==> src/rtl/midi_voice_allocator.sv <==
// midi_voice_allocator
//   Parses a MIDI byte stream (running status, realtime bytes transparent)
//   into Note On / Note Off events for one channel and assigns each note to
//   one of NUM_VOICES voice slots: retrigger a held note, else the lowest
//   free slot, else steal the oldest slot (ties to the lowest index).
//
//   Optional build macro: SUSTAIN_PEDAL_EN enables the sustain pedal
//   (Control Change 64). Without it every Control Change is discarded.
//
// Ports
//   clock           system clock
//   reset           synchronous, active-low reset
//   byte_valid      one-cycle strobe, midi_byte valid
//   midi_byte[7:0]  received MIDI byte
//   busy            high while an event is being scheduled
//   overflow        one-cycle pulse when a non-realtime byte is dropped while busy
//   voice_active    bit i = voice i sounding
//   voice_note      note of voice i at [7i+6:7i]
//   voice_velocity  velocity of voice i, same packing
//   voice_trigger   one-cycle pulse for a voice started, retriggered or stolen
//
// state     | meaning
// ----------+-----------------------------------------------------------
// NO_STATUS | no running status; data bytes ignored
// WAIT_D1   | running status held, waiting for first data byte
// WAIT_D2   | waiting for second data byte
// EXEC      | scheduler: scan one voice per cycle, then one commit cycle

module midi_voice_allocator #(
    parameter int NUM_VOICES = 8,
    parameter int CHANNEL    = 0
) (
    input  logic                    clock,
    input  logic                    reset,
    input  logic                    byte_valid,
    input  logic [7:0]              midi_byte,
    output logic                    busy,
    output logic                    overflow,
    output logic [NUM_VOICES-1:0]   voice_active,
    output logic [7*NUM_VOICES-1:0] voice_note,
    output logic [7*NUM_VOICES-1:0] voice_velocity,
    output logic [NUM_VOICES-1:0]   voice_trigger
);
    localparam int VIDX_W = $clog2(NUM_VOICES);
    localparam int SCAN_W = $clog2(NUM_VOICES + 1);
    localparam logic [VIDX_W-1:0] AGE_MAX   = VIDX_W'(NUM_VOICES - 1);
    localparam logic [SCAN_W-1:0] SCAN_DONE = SCAN_W'(NUM_VOICES);
    localparam logic [3:0]        CH        = 4'(CHANNEL);

    typedef enum logic [1:0] {NO_STATUS, WAIT_D1, WAIT_D2, EXEC} state_t;

    state_t            state;
    logic [7:0]        status;
    logic [6:0]        d1;
    logic [6:0]        d2;
    logic [SCAN_W-1:0] scan_idx;
    logic [VIDX_W-1:0] scan_v;
    logic              match_found;
    logic              free_found;
    logic [VIDX_W-1:0] match_idx;
    logic [VIDX_W-1:0] free_idx;
    logic [VIDX_W-1:0] old_idx;
    logic [VIDX_W-1:0] old_age;
    logic [VIDX_W-1:0] chosen;
    logic              note_on;
    logic              cc_exec;
    logic [6:0]        note_q [NUM_VOICES];
    logic [6:0]        vel_q  [NUM_VOICES];
    logic [VIDX_W-1:0] age_q  [NUM_VOICES];
`ifdef SUSTAIN_PEDAL_EN
    logic                  pedal_down;
    logic [NUM_VOICES-1:0] sustained;
`endif

    assign scan_v  = scan_idx[VIDX_W-1:0];
    // Status is frozen during EXEC, so the event kind is decoded from it.
    assign note_on = (status[7:4] == 4'h9) && (d2 != 7'd0);
    assign cc_exec = (status[7:4] == 4'hB);
    assign chosen  = match_found ? match_idx : (free_found ? free_idx : old_idx);

    always_ff @(posedge clock) begin
        if (!reset) begin
            state         <= NO_STATUS;
            status        <= '0;
            d1            <= '0;
            d2            <= '0;
            scan_idx      <= '0;
            match_found   <= 1'b0;
            free_found    <= 1'b0;
            match_idx     <= '0;
            free_idx      <= '0;
            old_idx       <= '0;
            old_age       <= '0;
            busy          <= 1'b0;
            overflow      <= 1'b0;
            voice_active  <= '0;
            voice_trigger <= '0;
            for (int i = 0; i < NUM_VOICES; i++) begin
                note_q[i] <= '0;
                vel_q[i]  <= '0;
                age_q[i]  <= '0;
            end
`ifdef SUSTAIN_PEDAL_EN
            pedal_down <= 1'b0;
            sustained  <= '0;
`endif
        end else begin
            overflow      <= 1'b0;
            voice_trigger <= '0;
            if (state == EXEC) begin
                if (byte_valid && midi_byte < 8'hF8)
                    overflow <= 1'b1;
                if (scan_idx != SCAN_DONE) begin
                    if (!match_found && voice_active[scan_v] && note_q[scan_v] == d1) begin
                        match_found <= 1'b1;
                        match_idx   <= scan_v;
                    end
                    if (!free_found && !voice_active[scan_v]) begin
                        free_found <= 1'b1;
                        free_idx   <= scan_v;
                    end
                    // Strict compare keeps the lowest index on equal ages.
                    if (age_q[scan_v] > old_age) begin
                        old_age <= age_q[scan_v];
                        old_idx <= scan_v;
                    end
                    scan_idx <= scan_idx + 1'b1;
                end else begin
`ifdef SUSTAIN_PEDAL_EN
                    if (cc_exec) begin
                        pedal_down <= d2[6];
                        if (!d2[6]) begin
                            for (int i = 0; i < NUM_VOICES; i++) begin
                                if (sustained[i]) begin
                                    voice_active[i] <= 1'b0;
                                    age_q[i]        <= '0;
                                end
                            end
                            sustained <= '0;
                        end
                    end else
`endif
                    if (note_on) begin
                        for (int i = 0; i < NUM_VOICES; i++) begin
                            if (VIDX_W'(i) == chosen) begin
                                voice_active[i]  <= 1'b1;
                                note_q[i]        <= d1;
                                vel_q[i]         <= d2;
                                age_q[i]         <= '0;
                                voice_trigger[i] <= 1'b1;
`ifdef SUSTAIN_PEDAL_EN
                                sustained[i]     <= 1'b0;
`endif
                            end else if (voice_active[i] && age_q[i] != AGE_MAX) begin
                                age_q[i] <= age_q[i] + 1'b1;
                            end
                        end
                    end else begin
                        for (int i = 0; i < NUM_VOICES; i++) begin
                            if (voice_active[i] && note_q[i] == d1) begin
`ifdef SUSTAIN_PEDAL_EN
                                if (pedal_down) sustained[i] <= 1'b1;
                                else begin
`else
                                begin
`endif
                                    voice_active[i] <= 1'b0;
                                    age_q[i]        <= '0;
                                end
                            end
                        end
                    end
                    busy  <= 1'b0;
                    state <= WAIT_D1;
                end
            end else if (byte_valid && midi_byte < 8'hF8) begin
                if (midi_byte >= 8'hF0) begin
                    status <= '0;
                    state  <= NO_STATUS;
                end else if (midi_byte[7]) begin
                    status <= midi_byte;
                    state  <= WAIT_D1;
                end else begin
                    case (state)
                        WAIT_D1: begin
                            d1 <= midi_byte[6:0];
                            // 0xCn/0xDn carry one data byte: complete, discarded.
                            if (status[7:5] != 3'b110)
                                state <= WAIT_D2;
                        end
                        WAIT_D2: begin
                            d2          <= midi_byte[6:0];
                            scan_idx    <= '0;
                            match_found <= 1'b0;
                            free_found  <= 1'b0;
                            old_idx     <= '0;
                            old_age     <= '0;
                            if (status == {4'h9, CH} || status == {4'h8, CH}) begin
                                state <= EXEC;
                                busy  <= 1'b1;
                            end
`ifdef SUSTAIN_PEDAL_EN
                            else if (status == {4'hB, CH} && d1 == 7'd64) begin
                                state    <= EXEC;
                                busy     <= 1'b1;
                                scan_idx <= SCAN_DONE;
                            end
`endif
                            else begin
                                state <= WAIT_D1;
                            end
                        end
                        default: ;
                    endcase
                end
            end
        end
    end

    for (genvar g = 0; g < NUM_VOICES; g++) begin : g_pack
        assign voice_note[7*g +: 7]     = note_q[g];
        assign voice_velocity[7*g +: 7] = vel_q[g];
    end

endmodule

==> config.mk <==
export PLATFORM = asap7
export DESIGN_NAME = midi_voice_allocator
export DESIGN_NICKNAME = d
export VERILOG_FILES = /design/src/rtl/midi_voice_allocator.sv
export SDC_FILE = /design/constraint.sdc
export NUM_CORES = 1
export LEC_CHECK = 0
export BUFFER_PORTS_ARGS = -buffer_cell BUFx2_ASAP7_75t_R
export CORE_MARGIN = 2
export CORE_UTILIZATION = 35
export CORNER = WC
export CTS_CLUSTER_SIZE = 28
export DETAILED_ROUTE_END_ITERATION = 10
export PLACE_DENSITY = 0.66
export SYNTH_ARGS = -nofsm -noshare
export SYNTH_HDL_FRONTEND = slang
export SYNTH_SLANG_ARGS = --single-unit
==> constraint.sdc <==
# times in ps, capacitances in fF
create_clock -name clock -period 1510 [get_ports clock]
set_input_delay 75.5 -clock clock [delete_from_list [all_inputs] [get_ports clock]]
set_output_delay 75.5 -clock clock [all_outputs]
set_load 0.5 [all_outputs]
==> results.yml, run 1 <==
final_layout:
  stdcell_area_um2: 161
  antenna_cells: 0
  drive_above_1_share_pct: 32.6
  syn_to_final_growth_pct: 9.83
  fin_nets: 1220
drt:
  drt_iter0_drc: 289
  via_per_inst: 7.61
  drc: 0
  wl_m2_mm: 1.49
  post_drt_wl_per_cell_um: 2.75
  wl_m3_mm: 1.80
  ant_nets: 0
  wl_mm: 3.78
  vias: 10400
  dr.pass1.iters: 4
  wl_m4_um: 325
place:
  finalWeightedCongestion: 0.619
  hpwl_mm: 2.92
  postPlaceCellArea_um2: 153
  io_buffers: 140
yosys:
  synth_comb_area_leader: "compound AO/OA/AOI/OAI gates"
  synth_cell_type_count: 38
  synth.avg_cell_area_um2: 0.129
  synth_top_area_share_pct: 39.6
  synth.most_common_cell: "DFFHQNx1"
  synth_fa_ha_area_share_pct: 0.0896
  synthTopCellsByCount: "DFFHQNx1, INVx1, OAI22x1"
  ys_seq_area_share_pct: 39.6
  yosysWarnings: 1
  yosys.area_share.simple_pct: 17.4
  synthCells: 1132
  async_flop_share_pct: 0
  synth_xor_area_share_pct: 6.59
  netlist_area_um2: 146
  synth_compound_area_share_pct: 24.6
  synth_area_leaders: "DFFHQNx1, OAI22x1, XOR2x2"
  yosysTopAreaCell: "DFFHQNx1"
  synth_ff_type: "DFFHQNx1"
  synth_fp_nets: 1143
  ys_ff_latch: 199
critical_path:
  critPathSlowestCell: "DFFHQNx1"
  slowest_delay_ps: 114
  worstSetupPathType: "flip-flop to flip-flop"
  crit_path_start_kind: "flip-flop"
  cp_max_fo: 20
  crit_required_ps: 1634
  crit_path_end_kind: "flip-flop"
  arrival_ps: 849
  crit_chain: "NOR2x1, AND5x2, AND3x1, AND2x2, NAND2x1, BUFx2, AND2x2, OA21x2, OA21x2"
sta:
  hold_viol: 0
  finClkSkew_ps: 11.2
  setup_viol: 0
  slew_violations: 0
  max_freq_ghz: 1.38
  rsz0062_at_grt: "false"
  max_slew.worst_pin.slew_ps: 262
  fin_tns_setup_ps: 0
  slew-limit-headroom_pct: 18.2
  post-route-min-period_ps: 725
  finalCritPeriodShare_pct: 48.0
floorplanning:
  ios: 141
  rows: 75
  die_w_um: 24.5
  core_area_um2: 412
  start_util_pct: 35.5
  die_area_um2: 598
  die_y_um: 24.5
clock_tree:
  ctsResizeCount: 0
  cts_max_level: 4
  clk_pin_slew_ps: 30
  cts_tree: "done"
  cts.sinks: 199
  insertion_delay_ps: 132
  clockBufferDepth: 2
  cts_root_buf: "BUFx4"
  cts_buffers: 17
pwr:
  power_density_nw_per_um2: 1510
  seqPwrFrac_pct: 51.7
  p_comb_share_pct: 6.8
  ir_drop_v: 0.000628
  p_int_mw: 0.180
  clkPwrFrac_pct: 41.5
  leakagePower_nw: 2300
  p_switching_mw: 0.0614
  switching_share_pct: 25.2
global_routing:
  grt_overflow: 0
  grt_pass1_vias: 9135
  grt_max_degree: 45
  grt_use_total_pct: 7.44
  grt_pass1_wl_mm: 5.51
min_path:
  holdCritPathClass: "input port to flip-flop"
job:
  max_cap_viol_count: 0
status:
  run_status: "complete, no violations"
[layer usage]
metal  part of all wire (%)  vias to the layer above  GRT usage [%]
M7                        0                        -              0
M6                        0                        0              0
M5                      4.3                        0           2.45
M4                      8.6                      126           1.85
M3                       48                      636           14.7
M2                       39                     5754           17.3
M1                        -                     3922              -
[logic make-up after synthesis]
family | count (synthesis)
simple gates | 276
xor+xnor | 60
flops | 199
fa+ha+maj | 1
buf+inv | 297
compound gates | 299
[layout by cell type (no fill, tap or decap), types with 34 or more instances in the layout]
cell type,Yosys,layout
BUFx2,83,166
AND2x2,34,34
NAND2x1,63,63
OA211x2,55,55
INVx1,186,186
AND3x1,36,36
OAI22x1,110,110
NOR2x1,51,51
DFFHQNx1,199,196
AO21x1,67,67
XOR2x2,55,55
[timing repair]
action                    CTS  global route
hold buffers                7             2
setup buffers               0             0
hold endpoints to repair    7             4
[sequential cells by signal, summed over array words and instances (netlist names), named ones only]
signal         count
old_idx            3
age_q             24
voice_active       8
status             8
note_q            56
d1                 7
overflow           1
match_idx          3
state              2
vel_q             56
d2                 7
free_found         1
busy               1
match_found        1
free_idx           3
scan_idx           4
old_age            3
voice_trigger      8
[final cells by class]
cell class,count,area (um2)
clock buffer,20,4.13
inverter,189,8.33
multi-input combinational,636,71.3
clock inverter,12,2.54
tap,150,4.37
timing repair buffer,166,12.1
fill,1970,251
sequential,199,58.1
[metrics by stage]
stage                     power [mW]  hold WS (ps)  std cells  setup slack (ps)  util, %
after CTS                      0.244         0.618       1370               793     39.0
final                          0.244          8.75       1372               785     39.0
after global routing           0.248          1.74       1372               768     39.0
after detailed placement       0.147          77.7       1331               802     37.2
after floorplan                0.145          74.7       1132               989        -
after global placement         0.146          78.2       1331               810     37.2
[power by group through the flow]
| stage | sequential [mW] | clock (mW) | combinational [mW] |
|---|---|---|---|
| 3_3_place_gp | 0.130 | 0 | 0.0161 |
| 5_1_grt | 0.126 | 0.105 | 0.0172 |
| 4_1_cts | 0.126 | 0.101 | 0.0164 |
| 6_report | 0.126 | 0.101 | 0.0166 |
| 2_1_floorplan | 0.129 | 0 | 0.0159 |
| 3_5_place_dp | 0.130 | 0 | 0.0161 |
[path summary, 6_finish.rpt]
check                                               start                        end  slack, ps  cells after the start
worst max-delay path                state[0]$_SDFFE_PN0P_   age_q[6][1]$_SDFFE_PP0P_        785                      9
worst min-delay path                         midi_byte[4]         d1[4]$_SDFFE_PN0P_          9                      2
worst max register to register      state[0]$_SDFFE_PN0P_   age_q[6][1]$_SDFFE_PP0P_        785                      9
worst min register to register  vel_q[1][1]$_SDFFCE_PN0P_  vel_q[1][1]$_SDFFCE_PN0P_         77                      1
[worst max-delay path: cells and delay by family, from the launching register on]
family,cells,cell delay (ps)
and+or+nand+nor,6,450
AOI/OAI and AO/OA,2,71
buffers and inverters,1,75
DFF,1,114
Power figures use the tool's default switching activity.
==> run 2: changes to the inputs <==
--- a/config.mk
+++ b/config.mk
@@ -5,13 +5,14 @@
 export SDC_FILE = /design/constraint.sdc
 export NUM_CORES = 1
 export LEC_CHECK = 0
+export ABC_AREA = 1
 export BUFFER_PORTS_ARGS = -buffer_cell BUFx2_ASAP7_75t_R
 export CORE_MARGIN = 2
 export CORE_UTILIZATION = 35
 export CORNER = WC
 export CTS_CLUSTER_SIZE = 28
 export DETAILED_ROUTE_END_ITERATION = 10
-export PLACE_DENSITY = 0.66
+export PLACE_DENSITY = 0.65
 export SYNTH_ARGS = -nofsm -noshare
 export SYNTH_HDL_FRONTEND = slang
 export SYNTH_SLANG_ARGS = --single-unit
==> constraint.sdc (replaced) <==
# times in ps, capacitances in fF
create_clock -name clock -period 670 [get_ports clock]
set_input_delay 33.5 -clock clock [delete_from_list [all_inputs] [get_ports clock]]
set_output_delay 33.5 -clock clock [all_outputs]
set_load 0.5 [all_outputs]
==> run 2 against run 1 <==
  * Area after synthesis up 11%
  * Non-clock buffer count up 6
  * Critical path depth up 3
  * First-iteration DRC count up 9.0%
  * Cell area up 9.5%
  * Clock-buffer cell count up 1
  * Register-to-register slack worse by 710 ps
  * Via count up 13%
  * Sequential power up 130%
  * Synthesized cell count up 18%
  * Critical endpoint is now match_idx[1]$_SDFFE_PN0P_
  * Highest routed layer unchanged
==> results.yml, run 2 <==
status:
  run_status: "complete, no violations"
clock_tree:
  cts_buffers: 17
  cts.sinks: 199
  ctsResizeCount: 0
  cts_root_buf: "BUFx8"
  cts_tree: "done"
  clockBufferDepth: 2
  cts_max_level: 4
  insertion_delay_ps: 122
  clk_pin_slew_ps: 22
  cts_setup_buffers: 0
floorplanning:
  rows: 79
  die_y_um: 25.6
  ios: 141
  core_area_um2: 458
  die_w_um: 25.6
  die_area_um2: 654
  start_util_pct: 35.5
yosys:
  synth.avg_cell_area_um2: 0.122
  synth_cell_type_count: 41
  synth_compound_area_share_pct: 26.7
  ys_seq_area_share_pct: 35.6
  synth_top_area_share_pct: 35.6
  synth_ff_type: "DFFHQNx1"
  synth_xor_area_share_pct: 4.04
  ys_ff_latch: 199
  async_flop_share_pct: 0
  synth_area_leaders: "DFFHQNx1, INVx1, AOI21x1"
  synth.most_common_cell: "INVx1"
  synthCells: 1334
  synth_fa_ha_area_share_pct: 0
  yosysTopAreaCell: "DFFHQNx1"
  synth_comb_area_leader: "compound AO/OA/AOI/OAI gates"
  yosysWarnings: 1
  netlist_area_um2: 163
  synthTopCellsByCount: "INVx1, DFFHQNx1, BUFx2"
  yosys.area_share.simple_pct: 19.3
  synth_fp_nets: 1345
sta:
  finalCritPeriodShare_pct: 88.3
  worst_hold_slack_ps: 7.10
  finalWorstSetupSlack_ps: 78.6
  max_freq_ghz: 1.69
  slew_violations: 0
  finClkSkew_ps: 14.8
  rsz0062_at_grt: "false"
  hold_viol: 0
  post-route-min-period_ps: 591
  slew-limit-headroom_pct: 31.4
  max_slew.worst_pin.slew_ps: 219
  setup_viol: 0
  fin_tns_setup_ps: 0
global_routing:
  grt_pass1_vias: 10400
  grt_pass1_wl_mm: 6.29
  grt_max_degree: 48
  grt_overflow: 0
  grt_use_total_pct: 7.89
final_layout:
  syn_to_final_growth_pct: 8.10
  layout_commonest_cell: "INVx1"
  nFillCells: 2182
  mostFrequentLayoutCells: "INVx1, DFFHQNx1, BUFx2, NAND2x1, AOI21x1"
  largestRegisters: "note_q: 56 flops, vel_q: 56 flops, age_q: 24 flops"
  fin_nets: 1391
  finish.utilization_pct: 38.4
  drive_above_1_share_pct: 28.5
  antenna_cells: 0
pwr:
  power_density_nw_per_um2: 3490
  power_mw: 0.615
  leakagePower_nw: 2450
  ir_drop_v: 0.00201
critical_path:
  slowest_delay_ps: 110
  cp_common_cell: "NOR2x1"
  critPathSlowestCell: "DFFHQNx3"
  arrival_ps: 680
  crit_path_end_kind: "flip-flop"
  ff2ff_path_depth: 12
  crit_required_ps: 759
  cp_max_fo: 37
  crit_path_start_kind: "flip-flop"
  crit_chain: "BUFx3, AND2x2, NOR2x1, INVx1, NAND2x1, AOI21x1, NOR2x1, NAND2x1, NOR2x1, NAND3x2, OAI21x1, NOR2x2"
  worstReg2RegEnd: "match_idx[1]$_SDFFE_PN0P_"
  rrSetupSlack_ps: 79
  worstSetupPathType: "flip-flop to flip-flop"
job:
  max_cap_viol_count: 0
min_path:
  hp-start: "midi_byte[0]"
  holdCritPathClass: "input port to flip-flop"
  hold_path_end: "status[0]$_SDFFE_PN0P_"
  holdPathStages: 4
drt:
  via_per_inst: 7.61
  drt_iter0_drc: 315
  vias: 11800
  post_drt_wl_per_cell_um: 2.80
  dr.pass1.iters: 4
  drc: 0
  wl_mm: 4.35
  ant_nets: 0
place:
  hpwl_mm: 3.28
  finalWeightedCongestion: 0.587
  pre_cts_slack_ps: 87.7
  io_buffers: 140
run 2: per-stage QoR:
stage,cells,instance area (um2)
6_report,1551,176
2_1_floorplan,1334,163
4_1_cts,1551,176
3_3_place_gp,1511,167
3_5_place_dp,1511,167
5_1_grt,1551,176
run 2: cell type report:
| class | instances | area, um2 | share of cell area, % |
|---|---|---|---|
| inverters | 244 | 11.1 | 6.27 |
| well taps | 158 | 4.61 | 2.62 |
| repair buffers | 172 | 12.6 | 7.17 |
| clock inverters | 11 | 2.17 | 1.23 |
| flip-flops and latches | 199 | 58.1 | 33.0 |
| clock buffers | 21 | 6.23 | 3.53 |
| multi-input cells | 746 | 81.4 | 46.2 |
run 2: power by group:
part / switching [mW] / total (mW) / internal [mW]
combinational: 0.0262 / 0.0438 / 0.0158
clock: 0.122 / 0.287 / 0.165
sequential: 0.00234 / 0.284 / 0.281
total: 0.150 / 0.615 / 0.463
run 2: cell families after synthesis:
| kind of cell | Yosys count |
|---|---|
| simple gates | 329 |
| buf+inv | 389 |
| xor+xnor | 41 |
| flops | 199 |
| compound gates | 376 |
run 2: worst max path at each step:
stage          slack, ps                     from  cells after the start                    endpoint
6_report              79                flip-flop                     12   match_idx[1]$_SDFFE_PN0P_
5_1_grt               57                flip-flop                     12   match_idx[1]$_SDFFE_PN0P_
2_1_floorplan        198  free_found$_SDFFE_PN0P_                     11  note_q[1][6]$_SDFFCE_PN0P_
4_1_cts               84                flip-flop                     12   match_idx[1]$_SDFFE_PN0P_
3_5_place_dp          88                flip-flop                     12   match_idx[2]$_SDFFE_PN0P_
3_3_place_gp          95                flip-flop                     12   match_idx[0]$_SDFFE_PN0P_
run 2: timing repair:
action / CTS / global route
hold buffers: 8 / 0
setup endpoints to repair: 0 / 0
endpoints found under the hold margin: 10 / 0
run 2: worst max-delay path: cells and delay by family, from the launching register on:
family                 cells  cell delay (ps)
buffers and inverters      2              131
AOI/OAI and AO/OA          2               51
DFF                        1              110
and+or+nand+nor            8              257
run 2: metal layers:
layer	wire length, um	track usage, %	vias up	share of wire [%]
M1	-	-	4396	-
M2	1640	17.8	6488	38
M3	2060	15.6	799	47
M4	520	3.35	118	12
M5	124	1.77	0	2.9
M6	0	0	0	0
M7	0	0	-	0
==> run 3: changes to the inputs <==
--- a/config.mk
+++ b/config.mk
@@ -12,7 +12,8 @@
 export CORNER = WC
 export CTS_CLUSTER_SIZE = 28
 export DETAILED_ROUTE_END_ITERATION = 10
-export PLACE_DENSITY = 0.65
+export GPL_ROUTABILITY_DRIVEN = 0
+export PLACE_DENSITY = 0.67
 export SYNTH_ARGS = -nofsm -noshare
 export SYNTH_HDL_FRONTEND = slang
 export SYNTH_SLANG_ARGS = --single-unit
==> constraint.sdc (replaced) <==
# times in ps, capacitances in fF
create_clock -name clock -period 500 [get_ports clock]
set_input_delay 25 -clock clock [delete_from_list [all_inputs] [get_ports clock]]
set_output_delay 25 -clock clock [all_outputs]
set_load 0.5 [all_outputs]
==> run 3 against run 2 <==
  * The flow now finishes with violations (setup timing)
  * Critical path depth increased by 1
  * Hold slack got worse by 0.49 ps
  * Sequential power increased by 34%
  * Clock-buffer cell count unchanged
  * Cell count increased by 6.4%
==> results.yml, run 3 (same netlist as run 2, synthesis figures left out) <==
sta:
  slew_violations: 0
  max_freq_ghz: 1.95
  finClkSkew_ps: 10.5
  setup_viol: 9
  finalWorstSetupSlack_ps: -12.6
  finalCritPeriodShare_pct: 103
  slew-limit-headroom_pct: 39.8
  hold_viol: 0
  max_slew.worst_pin.slew_ps: 193
  fin_tns_setup_ps: -71.3
  rsz0062_at_grt: "true"
  post-route-min-period_ps: 513
job:
  max_cap_viol_count: 0
floorplanning:
  start_util_pct: 35.5
  die_area_um2: 654
  die_y_um: 25.6
  rows: 79
  die_w_um: 25.6
  core_area_um2: 458
  ios: 141
pwr:
  power_density_nw_per_um2: 4510
  leakagePower_nw: 2720
  p_switching_mw: 0.210
  clkPwrFrac_pct: 46.7
  p_int_mw: 0.630
  ir_drop_v: 0.00290
  seqPwrFrac_pct: 45.2
  p_comb_share_pct: 8.1
  switching_share_pct: 24.9
critical_path:
  critPathBufInv: 3
  cp_common_cell: "NAND2x1"
  crit_required_ps: 589
  slowest_delay_ps: 113
  cp_max_fo: 10
  critPathSlowestCell: "DFFHQNx3"
  worstSetupPathType: "flip-flop to flip-flop"
  crit_chain: "BUFx6f, INVx8, BUFx3, NAND2x1, NAND2x1, AOI21x1, NOR2x1, NAND2x1, NAND3x1, NOR2x2, NAND3x2, OAI21x1, NOR2x2"
  crit_path_start_kind: "flip-flop"
  crit_path_end_kind: "flip-flop"
  arrival_ps: 602
  rrSetupSlack_ps: -13
  crit_family: "simple AND/OR/NAND/NOR gates"
final_layout:
  antenna_cells: 0
  drive_above_1_share_pct: 33.7
  fin_nets: 1490
  stdcell_area_um2: 187
  nFillCells: 2204
  mostFrequentLayoutCells: "INVx1, BUFx2, DFFHQNx1, NAND2x1, AOI21x1"
  finish.utilization_pct: 40.8
  finalNonFillerCells: 1650
  largestRegisters: "note_q: 56 flops, vel_q: 56 flops, age_q: 24 flops"
  syn_to_final_growth_pct: 14.7
clock_tree:
  cts_tree: "done"
  insertion_delay_ps: 117
  cts_max_level: 4
  cts_root_buf: "BUFx8"
  cts_buffers: 17
  cts.sinks: 199
  clockBufferDepth: 2
  clk_pin_slew_ps: 25
global_routing:
  grt_overflow: 0
  grt_max_degree: 47
  grt_pass1_vias: 10900
  grt_pass1_wl_mm: 6.43
  grt_use_total_pct: 7.99
place:
  hpwl_mm: 3.43
  io_buffers: 140
  placed_cells: 1574
  postPlaceCellArea_um2: 173
drt:
  ant_nets: 0
  dr.pass1.iters: 5
  post_drt_wl_per_cell_um: 2.72
  wl_mm: 4.49
  vias: 12300
  via_per_inst: 7.44
  drc: 0
  drt_iter0_drc: 257
status:
  run_status: "complete, but fails checks"
  violations: "setup timing"
min_path:
  holdCritPathClass: "input port to flip-flop"
run 3: worst register-to-register path, stage by stage (launching register included):
cell	delay, ps
DFFHQNx3	113
BUFx6f	45
INVx8	23
BUFx3	32
NAND2x1	13
NAND2x1	28
AOI21x1	30
NOR2x1	27
NAND2x1	20
NAND3x1	34
NOR2x2	34
NAND3x2	39
OAI21x1	30
NOR2x2	20
run 3: power groups by stage:
stage          registers [mW]  clock network (mW)  logic (mW)
2_1_floorplan           0.392                   0      0.0513
3_3_place_gp            0.393                   0      0.0607
3_5_place_dp            0.393                   0      0.0613
4_1_cts                 0.380               0.396      0.0658
5_1_grt                 0.380               0.408      0.0712
6_report                0.380               0.393      0.0686
run 3: path summary, 6_finish.rpt:
kind                                  from                   endpoint  cells past startpoint
setup reg to reg                 flip-flop  match_idx[2]$_SDFFE_PN0P_                     13
hold reg to reg   free_idx[1]$_SDFFE_PN0P_   free_idx[1]$_SDFFE_PN0P_                      1
setup / recovery                 flip-flop  match_idx[2]$_SDFFE_PN0P_                     13
hold / removal                midi_byte[3]        overflow$_SDFF_PN0_                      5
run 3: per-layer routing:
layer | GRT usage (%) | wire [um]
M7 | 0 | 0
M6 | 0 | 0
M5 | 2.09 | 153
M4 | 3.56 | 618
M3 | 16.1 | 2140
M2 | 17.2 | 1580
run 3: stage by stage:
step	worst slack, ps	hold WS, ps	power [mW]
finish	-12.6	6.61	0.842
floorplan	28.3	62.3	0.443
global route	-27.0	6.05	0.859
global placement	-25.5	80.6	0.454
CTS	-5.28	4.25	0.842
detailed placement	-35.0	81.8	0.454
run 3: area by class of cell:
cell class	count	area (um2)	share of cell area, %
tap	158	4.61	2.47
inverter	244	11.1	5.92
sequential	199	58.1	31.1
clock buffer	21	6.23	3.33
multi-input combinational	747	81.9	43.8
timing repair inverter	1	0.0875	0.0468
clock inverter	11	3.02	1.62
timing repair buffer	269	21.9	11.7
run 3: timing repair:
action | in CTS | in global routing
hold buffers | 16 | 0
gates resized for setup | 15 | 13
gates cloned | 2 | 3
setup endpoints to repair | 10 | 91
pin swaps | 6 | 13
setup buffers | 7 | 16
hold endpoints to repair | 20 | 0
